$ cat config.mk
export PLATFORM = asap7
export DESIGN_NAME = detect_event_counter_flat
export DESIGN_NICKNAME = d
export VERILOG_FILES = /design/src/rtl/seg7_pkg.sv /design/src/rtl/detect_event_counter_if.sv /design/src/rtl/bcd_to_seven_seg.sv /design/src/rtl/detect_event_counter.sv /design/src/flat_wrapper.sv
export SDC_FILE = /design/constraint.sdc
export NUM_CORES = 1
export LEC_CHECK = 0
export ABC_AREA = 1
export BUFFER_PORTS_ARGS = -buffer_cell BUFx2_ASAP7_75t_R
export CORE_MARGIN = 2
export CORE_UTILIZATION = 45
export CORNER = BC
export DETAILED_ROUTE_END_ITERATION = 12
export PLACE_DENSITY = 0.8
export SYNTH_ARGS = -nofsm -noshare
export SYNTH_HDL_FRONTEND = slang
export SYNTH_SLANG_ARGS = --single-unit
$ cat constraint.sdc
# times in ps, capacitances in fF
create_clock -name clock -period 220 [get_ports clock]
set_clock_uncertainty 15 [all_clocks]
set_input_delay 44 -clock clock [delete_from_list [all_inputs] [get_ports clock]]
set_output_delay 44 -clock clock [all_outputs]
set_load 0.5 [all_outputs]
$ cat src/rtl/seg7_pkg.sv
// Shared seven-segment definitions for the lab display logic.
// Glyphs are active-low with bit order [6:0] = g,f,e,d,c,b,a.
// Contents: digit/display widths, the ten digit glyphs and a blank glyph.
package seg7_pkg;

    localparam int BCD_W = 4;
    localparam int SEG_W = 7;

    localparam logic [SEG_W-1:0] SEG_0     = 7'b1000000;
    localparam logic [SEG_W-1:0] SEG_1     = 7'b1111001;
    localparam logic [SEG_W-1:0] SEG_2     = 7'b0100100;
    localparam logic [SEG_W-1:0] SEG_3     = 7'b0110000;
    localparam logic [SEG_W-1:0] SEG_4     = 7'b0011001;
    localparam logic [SEG_W-1:0] SEG_5     = 7'b0010010;
    localparam logic [SEG_W-1:0] SEG_6     = 7'b0000010;
    localparam logic [SEG_W-1:0] SEG_7     = 7'b1111000;
    localparam logic [SEG_W-1:0] SEG_8     = 7'b0000000;
    localparam logic [SEG_W-1:0] SEG_9     = 7'b0010000;
    localparam logic [SEG_W-1:0] SEG_BLANK = 7'b1111111;

endpackage

$ cat src/rtl/detect_event_counter_if.sv
// Signal bundle between the sequence detector side and the event counter.
//   z         detection flag (synchronous to clock)
//   enable    count enable
//   clear     synchronous clear of count and overflow
//   count_bcd [7:4] tens, [3:0] units
//   overflow  sticky wrap flag
//   hex0/hex1 active-low seven-segment for units/tens
// master: drives z/enable/clear; slave: the counter, drives the results.
interface detect_event_counter_if;
    import seg7_pkg::*;

    logic                   z;
    logic                   enable;
    logic                   clear;
    logic [2*BCD_W-1:0]     count_bcd;
    logic                   overflow;
    logic [SEG_W-1:0]       hex0;
    logic [SEG_W-1:0]       hex1;

    modport master (
        output z, enable, clear,
        input  count_bcd, overflow, hex0, hex1
    );

    modport slave (
        input  z, enable, clear,
        output count_bcd, overflow, hex0, hex1
    );
endinterface

$ cat src/rtl/bcd_to_seven_seg.sv
// Combinational BCD digit to active-low seven-segment decoder.
//   bcd_i [3:0]  digit 0-9
//   seg_o [6:0]  glyph, bit order g,f,e,d,c,b,a; codes above 9 show blank
module bcd_to_seven_seg
    import seg7_pkg::*;
(
    input  logic [BCD_W-1:0] bcd_i,
    output logic [SEG_W-1:0] seg_o
);

    always_comb begin
        seg_o = SEG_BLANK;
        case (bcd_i)
            4'd0: seg_o = SEG_0;
            4'd1: seg_o = SEG_1;
            4'd2: seg_o = SEG_2;
            4'd3: seg_o = SEG_3;
            4'd4: seg_o = SEG_4;
            4'd5: seg_o = SEG_5;
            4'd6: seg_o = SEG_6;
            4'd7: seg_o = SEG_7;
            4'd8: seg_o = SEG_8;
            4'd9: seg_o = SEG_9;
            default: seg_o = SEG_BLANK;
        endcase
    end

endmodule

$ cat src/rtl/detect_event_counter.sv
// Two-digit BCD counter of detection events with sticky overflow and
// seven-segment outputs for the lab board.
//   clock     system clock, all state on posedge
//   resetnot  asynchronous active-low reset
//   bus       slave side of detect_event_counter_if (z/enable/clear in,
//             count_bcd/overflow/hex0/hex1 out)
// COUNT_LEVEL = 0 counts rising edges of z, 1 counts every high cycle.
// MAX_DIGIT is the per-digit carry point (9 for real BCD).
module detect_event_counter
    import seg7_pkg::*;
#(
    parameter int COUNT_LEVEL = 0,
    parameter int MAX_DIGIT   = 9
) (
    input  logic                   clock,
    input  logic                   resetnot,
    detect_event_counter_if.slave  bus
);

    localparam logic [BCD_W-1:0] MAX_D = BCD_W'(MAX_DIGIT);

    logic             z_prev_q;
    logic [BCD_W-1:0] units_q, units_d;
    logic [BCD_W-1:0] tens_q,  tens_d;
    logic             overflow_q, overflow_d;
    logic             event_w;

    // Edge mode looks at the previous sample so a long high run counts once.
    always_comb begin
        if (COUNT_LEVEL != 0) event_w = bus.z;
        else                  event_w = bus.z & ~z_prev_q;
    end

    always_comb begin
        units_d    = units_q;
        tens_d     = tens_q;
        overflow_d = overflow_q;
        // Clear wins over a coincident event, which is simply dropped.
        if (bus.clear) begin
            units_d    = '0;
            tens_d     = '0;
            overflow_d = 1'b0;
        end else if (bus.enable && event_w) begin
            if (units_q < MAX_D) begin
                units_d = units_q + 1'b1;
            end else begin
                units_d = '0;
                if (tens_q < MAX_D) begin
                    tens_d = tens_q + 1'b1;
                end else begin
                    tens_d     = '0;
                    overflow_d = 1'b1;
                end
            end
        end
    end

    // z_prev tracks z every cycle, independent of enable/clear, so an edge
    // seen while disabled is never counted later.
    always_ff @(posedge clock or negedge resetnot) begin
        if (!resetnot) begin
            z_prev_q   <= 1'b0;
            units_q    <= '0;
            tens_q     <= '0;
            overflow_q <= 1'b0;
        end else begin
            z_prev_q   <= bus.z;
            units_q    <= units_d;
            tens_q     <= tens_d;
            overflow_q <= overflow_d;
        end
    end

    assign bus.count_bcd = {tens_q, units_q};
    assign bus.overflow  = overflow_q;

    bcd_to_seven_seg u_hex0 (
        .bcd_i (units_q),
        .seg_o (bus.hex0)
    );

    bcd_to_seven_seg u_hex1 (
        .bcd_i (tens_q),
        .seg_o (bus.hex1)
    );

endmodule

$ cat src/flat_wrapper.sv
// flat-port wrapper written by rule: the top's interface ports become plain ports
module detect_event_counter_flat import seg7_pkg::*;
#(
    parameter int COUNT_LEVEL = 0,
    parameter int MAX_DIGIT   = 9
)
  (clock, resetnot, bus_z, bus_enable, bus_clear, bus_count_bcd, bus_overflow, bus_hex0, bus_hex1);
  detect_event_counter_if bus_i ();
  input  logic clock;
  input  logic resetnot;
  input wire logic [$bits(bus_i.z)-1:0] bus_z;
  input wire logic [$bits(bus_i.enable)-1:0] bus_enable;
  input wire logic [$bits(bus_i.clear)-1:0] bus_clear;
  output wire logic [$bits(bus_i.count_bcd)-1:0] bus_count_bcd;
  output wire logic [$bits(bus_i.overflow)-1:0] bus_overflow;
  output wire logic [$bits(bus_i.hex0)-1:0] bus_hex0;
  output wire logic [$bits(bus_i.hex1)-1:0] bus_hex1;
  assign bus_i.z = bus_z;
  assign bus_i.enable = bus_enable;
  assign bus_i.clear = bus_clear;
  assign bus_count_bcd = bus_i.count_bcd;
  assign bus_overflow = bus_i.overflow;
  assign bus_hex0 = bus_i.hex0;
  assign bus_hex1 = bus_i.hex1;
  detect_event_counter #(.COUNT_LEVEL(COUNT_LEVEL), .MAX_DIGIT(MAX_DIGIT)) u_core (.clock(clock), .resetnot(resetnot), .bus(bus_i));
endmodule
==> impl_metrics.csv, run 1 <==
group,metric,value,unit
outcome,outcome,"finished, violations left",
outcome,violations,"setup timing",
clock_network,cts_tree,"built",
synthesis,syn_area_per_cell,0.118,sq um
sta,finalSetupViolations,1,
sta,rsz0062_at_grt,"true",
synthesis,yosys.cell_types.count,19,
synthesis,synthTopCellsByCount,"14 x INVx1, 13 x AO21x1, 13 x NOR2x1, 13 x OAI21x1, 10 x DFFASRHQNx1",
clock_network,clk_pin_slew_worst_paths,13,ps
global_routing,grt_max_degree,11,
synthesis,synth_comb_area_leader,"compound AO/OA/AOI/OAI gates",
synthesis,synth-xor-area-share,3.82,%
placement,placed_area,15.9,sq um
pwr,p_clk_share,13.1,%
flow_run,max_cap_violations,0,
clock_network,ctsLongestPathBuffers,2,
placement,gp_congestion,0.490,
layout,finalNetCount,167,
critical_path,critPathCaptureType,"output pin",
routing,wl,289,microns
pwr,pwr-share-comb,62.9,%
sta,tns,-0.258,ps
layout,area_growth,39.9,%
sta,worstMarginPinSlew,56.1,ps
routing,drt_iter0_markers,28,
min_path,min_path_type,"in2reg",
placement,port_buffers,27,
pwr,p_sw,0.000120,W
layout,diodes,0,
floorplanning,fp.dieW,9.29,microns
sta,period_needed,220,ps
synthesis,ys.warnings.count,1,
placement,dp_slack,22.3,ps
clock_network,h-tree-depth,1,
floorplanning,pin_count,28,
critical_path,critical_path_arrival,161,ps
floorplanning,rows,19,
synthesis,async_flop_share,100,%
global_routing,grt_pass1_wl,453,microns
routing,num_vias,1066,
critical_path,startpoint_type,"register",
critical_path,path_class,"reg2out",
critical_path,slowest_stage,"DFFASRHQNx1",
floorplanning,die_area,86.4,sq um
clock_network,numCtsBuffers,3,
sta,period_share,100,%
clock_network,root_buffer,"BUFx2",
clock_network,clock_latency,28,ps
sta,fmaxAchievable,4540,MHz
pwr,power_density,17000,mW/mm^2
routing,ant_nets,0,
pwr,p_seq_share,24.0,%
critical_path,crit_chain,"NOR2x1, BUFx3, NOR2x1, AO21x1, BUFx2",
synthesis,synth_compound_gate_area_share,29.9,%
synthesis,ys_seq_elements,10,
sta,fin_ws,-0.258,ps
synthesis,synth-simple-area-share,23.7,%
sta,drv_slew,0,
pwr,intPower,0.000180,W
synthesis,netlist_area,12.6,sq um
floorplanning,coreArea,26.9,sq um
global_routing,first_global_vias,996,
synthesis,synth_ff_type,"DFFASRHQNx1",
global_routing,grt-ovfl-total,0,
critical_path,worst_path_most_repeated_cell,"NOR2x1",
synthesis,synth_fa_ha_area_share,0,%
synthesis,synthTopCellsByArea,"DFFASRHQNx1 30%, OAI21x1 12%, AO21x1 9.0%",
routing,first_pass_iters,2,
synthesis,synth_top_area_share,30.1,%
synthesis,synth.most_common_cell,"INVx1",
sta,slew-limit-headroom,82.5,%
layout,design_area,17.6,sq um
critical_path,path_max_fanout,4,
synthesis,yosys.area.top_type,"DFFASRHQNx1",
layout,drive_above_1_share,46.3,%
floorplanning,start_util,46.9,%
clock_network,clock_sinks,10,
pwr,leakagePower,10.4,nW
routing,drc,0,
synthesis,syn_inst,107,
critical_path,cp_data_required_time,161,ps
routing,post_drt_wl_per_cell,1.46,microns
critical_path,max_stage_delay,54,ps
critical_path,critPathTopFamily,"flip-flops",
placement,hpwl,226,microns
global_routing,grt_usage,3.92,%
routing,viasPerCell,5.38,
pwr,p_sw_share,40.0,%
floorplanning,die_h,9.29,microns
pwr,vdd_drop_max,6.78,mV
synthesis,synth_seq_area_share,30.1,%
critical_path,crit_buf_inv,2,
sta,hold_violations,0,
## metrics by stage
| stage | hold WS [ps] | cells | util (%) | power [W] |
|---|---|---|---|---|
| 2_1_floorplan | 12.1 | 116 | - | 0.000194 |
| 3_3_place_gp | 31.0 | 180 | 59.2 | 0.000242 |
| 3_5_place_dp | 31.4 | 180 | 59.2 | 0.000243 |
| 4_1_cts | 0.0728 | 192 | 63.2 | 0.000294 |
| 5_1_grt | 9.16 | 198 | 65.7 | 0.000315 |
| 6_report | 10.6 | 198 | 65.7 | 0.000301 |
## final cells by class
type / instances / area [sq um]
clock buffers: 3 / 0.219
flip-flops and latches: 10 / 3.79
tie cells: 10 / 0.437
repair buffers: 47 / 3.83
fillers: 136 / 9.23
multi-input cells: 71 / 7.30
well taps: 38 / 1.11
inverters: 19 / 0.948
## worst reg2reg max path: cells and delay by family, from the launching register on
| family | cells | stage delay (ps) |
|---|---|---|
| flops | 1 | 59 |
| buf+inv | 3 | 43 |
| simple gates | 2 | 38 |
| compound gates | 2 | 36 |
## cell usage in the layout (no fill, tap or decap)
master,count
OR4x1,1
NAND2x2,1
INVx1,12
OA21x2,3
OAI21x1,13
BUFx2,30
INVx2,6
AND2x2,7
NAND2x1,8
INVx3,1
XOR2x2,3
NOR2x2,3
AOI21x1,7
DFFASRHQNx1,10
BUFx3,18
AO21x1,13
TIEHIx1,10
BUFx6f,2
NOR2x1,12
## metal layers
layer | vias up | wire length [microns] | GRT usage (%)
M1 | 429 | - | -
M2 | 553 | 95 | 7.53
M3 | 61 | 164 | 8.72
M4 | 23 | 23 | 1.90
M5 | 0 | 5 | 0.655
M6 | 0 | 0 | 0
M7 | - | 0 | 0
## flip-flops by register name (all words and copies together), names as in the netlist
signal and count:
u_core.tens_q 4, u_core.bus.overflow 1, u_core.units_q 4, u_core.z_prev_q 1
## final timing paths
kind                                            startpoint                               to  slack, ps  cells after the start
setup / recovery              u_core.tens_q[0]$_DFFE_PN0P_                      bus_hex1[1]       -0.3                      5
min in group asynchronous                         resetnot    u_core.units_q[0]$_DFFE_PN0P_         11                      2
setup reg to reg             u_core.units_q[2]$_DFFE_PN0P_    u_core.units_q[3]$_DFFE_PN0P_         16                      7
hold / removal                                   bus_clear  u_core.bus.overflow$_DFFE_PN0P_         11                      2
hold reg to reg            u_core.bus.overflow$_DFFE_PN0P_  u_core.bus.overflow$_DFFE_PN0P_         32                      3
max in group asynchronous                         resetnot  u_core.bus.overflow$_DFFE_PN0P_        169                      2
## power groups by stage
stage	Clock, W	Combinational [W]	Sequential [W]
2_1_floorplan	0	0.000130	0.0000638
3_3_place_gp	0	0.000165	0.0000762
3_5_place_dp	0	0.000167	0.0000764
4_1_cts	0.0000399	0.000183	0.0000715
5_1_grt	0.0000429	0.000199	0.0000727
6_report	0.0000395	0.000189	0.0000722
## logic make-up after synthesis
| logic type | count (synthesis) |
|---|---|
| DFF | 10 |
| and+or+nand+nor | 32 |
| buffers and inverters | 25 |
| other | 1 |
| xor gates and xnor gates | 3 |
| AOI/OAI and AO/OA | 36 |
## repair_timing
action	in CTS	in global routing
setup buffers	8	5
hold buffers	1	1
endpoints found under the setup margin	6	7
endpoints found under the hold margin	7	1
resized for setup	1	4
pin swaps	1	5
No activity file was read; power rests on OpenSTA's default activity.
==> run 2, diff against run 1 <==
--- a/config.mk
+++ b/config.mk
@@ -7,6 +7,7 @@
 export LEC_CHECK = 0
 export ABC_AREA = 1
 export BUFFER_PORTS_ARGS = -buffer_cell BUFx2_ASAP7_75t_R
+export CORE_ASPECT_RATIO = 1.4
 export CORE_MARGIN = 2
 export CORE_UTILIZATION = 45
 export CORNER = BC
==> run 2 against run 1 <==
Against the previous run:
- power increased by 3.7%
- critical endpoint is now bus_hex1[5]
- the flow now finishes without violations
- via count increased by 1.3%
- worst hold slack got worse by 1.4 ps
==> impl_metrics.csv, run 2 (synthesis results as in run 1) <==
group,metric,value,unit
routing,drt_iter0_markers,35,
layout,fill_cells,149,
clock_network,clk_pin_slew_worst_paths,13,ps
routing,num_vias,1080,
clock_network,cts_tree,"built",
routing,drc,0,
layout,final_cells,209,
routing,post_drt_wl_per_cell,1.44,microns
clock_network,clock_sinks,10,
critical_path,path_class,"reg2out",
placement,dp_cells,185,
placement,port_buffers,27,
critical_path,cp_data_required_time,161,ps
sta,worstMarginPinSlew,53.5,ps
critical_path,critPathCaptureType,"output pin",
routing,wl_m2,91,microns
clock_network,clock_latency,28,ps
sta,slew-limit-headroom,83.3,%
floorplanning,die_area,87.0,sq um
critical_path,worst_path_most_repeated_cell,"BUFx3",
min_path,min_path_type,"in2reg",
floorplanning,rows,22,
pwr,vdd_drop_max,6.00,mV
critical_path,slowest_stage,"DFFASRHQNx1",
global_routing,grt_pass1_wl,453,microns
routing,wl_m3,152,microns
global_routing,grt_usage,4.00,%
critical_path,crit_chain,"BUFx3, AOI21x1, BUFx6f, AO21x1, BUFx3",
critical_path,critical_path_arrival,159,ps
sta,fin_ws,2.47,ps
layout,finalNetCount,172,
global_routing,grt_max_degree,11,
sta,finalSetupViolations,0,
pwr,power_density,17000,mW/mm^2
clock_network,h-tree-depth,1,
critical_path,startpoint_type,"register",
sta,rsz0062_at_grt,"true",
sta,period_share,98.9,%
floorplanning,start_util,48.5,%
layout,mostFrequentLayoutCells,"28 x BUFx2, 24 x BUFx3, 13 x AO21x1, 13 x OAI21x1",
floorplanning,coreArea,26.0,sq um
min_path,hold_start,"bus_clear",
placement,hpwl,233,microns
layout,diodes,0,
layout,layout_commonest_cell,"BUFx2",
critical_path,worstSetupStartpoint,"u_core.tens_q[1]$_DFFE_PN0P_",
routing,first_pass_iters,4,
global_routing,grt-ovfl-total,0,
clock_network,root_buffer,"BUFx2",
sta,fmaxAchievable,4600,MHz
placement,gp_congestion,0.557,
placement,dp_slack,20.8,ps
pwr,leakagePower,11.2,nW
floorplanning,die_h,10.3,microns
outcome,outcome,"completed",
critical_path,path_max_fanout,4,
global_routing,first_global_vias,1032,
sta,drv_slew,0,
layout,drive_above_1_share,47.9,%
floorplanning,fp.dieW,8.47,microns
critical_path,max_stage_delay,52,ps
routing,wl,302,microns
routing,wl_m4,42,microns
clock_network,numCtsBuffers,3,
layout,area_growth,45.5,%
sta,hold_violations,0,
flow_run,max_cap_violations,0,
critical_path,rr_startpoint,"u_core.units_q[2]$_DFFE_PN0P_",
sta,period_needed,218,ps
routing,viasPerCell,5.17,
routing,ant_nets,0,
floorplanning,pin_count,28,
clock_network,ctsLongestPathBuffers,2,
layout,reg_top3,"u_core.tens_q (4), u_core.units_q (4)",
## run 2: changes by cell type in the layout (fill, tap and decap cells not counted), sizes merged
cell and change:
BUF +5
## run 2: repair_timing
item / in CTS / in global routing
endpoints found under the hold margin: 8 / 0
resized for setup: 0 / 8
pin swaps: 2 / 3
setup buffers: 12 / 7
hold buffers: 2 / 0
endpoints found under the setup margin: 10 / 4
## run 2: per-stage QoR
step	hold slack, ps	area (sq um)	total power (W)	setup TNS (ps)	util (%)
3_3_place_gp	31.0	16.0	0.000241	0	61.6
6_report	9.24	18.4	0.000312	0	70.7
5_1_grt	8.58	18.4	0.000326	-5.94	70.7
4_1_cts	8.87	17.5	0.000302	0	67.5
2_1_floorplan	12.1	13.0	0.000194	0	-
3_5_place_dp	31.2	16.0	0.000242	0	61.6
## run 2: critical path: cells and delay by family (launching register included)
| family | cells | cell delay (ps) |
|---|---|---|
| buffers and inverters | 3 | 49 |
| flip-flops | 1 | 52 |
| AO/OA/AOI/OAI | 2 | 28 |
## run 2: worst paths after layout
path / end / slack [ps] / cells after the start
worst max-delay path: bus_hex1[5] / 2 / 5
worst min-delay path: u_core.bus.overflow$_DFFE_PN0P_ / 9 / 2
worst max register to register: u_core.units_q[3]$_DFFE_PN0P_ / 15 / 6
worst min register to register: u_core.bus.overflow$_DFFE_PN0P_ / 32 / 3
max in group asynchronous: u_core.units_q[2]$_DFFE_PN0P_ / 168 / 2
min in group asynchronous: u_core.units_q[3]$_DFFE_PN0P_ / 11 / 2
## run 2: power by group
part | switching (W) | total (W) | internal [W]
clock | 0.0000211 | 0.0000394 | 0.0000183
sequential | 0.00000947 | 0.0000689 | 0.0000594
combinational | 0.0000927 | 0.000204 | 0.000111
total | 0.000123 | 0.000312 | 0.000189
## run 2: routing by layer
metal | track usage, % | part of all wire, % | up-vias
M1 | - | - | 439
M2 | 7.24 | 30 | 564
M3 | 8.02 | 50 | 65
M4 | 1.69 | 14 | 12
M5 | 2.55 | 5.0 | 0
M6 | 0 | 0 | 0
M7 | 0 | 0 | -
## run 2: area by class of cell
| class | instances | area, sq um | share of cell area [%] |
|---|---|---|---|
| Timing Repair Buffer | 52 | 4.36 | 23.7 |
| Tie cell | 10 | 0.437 | 2.38 |
| Clock buffer | 3 | 0.219 | 1.19 |
| Inverter | 19 | 0.962 | 5.24 |
| Tap cell | 44 | 1.28 | 6.99 |
| Multi-Input combinational cell | 71 | 7.30 | 39.8 |
| Sequential cell | 10 | 3.79 | 20.7 |
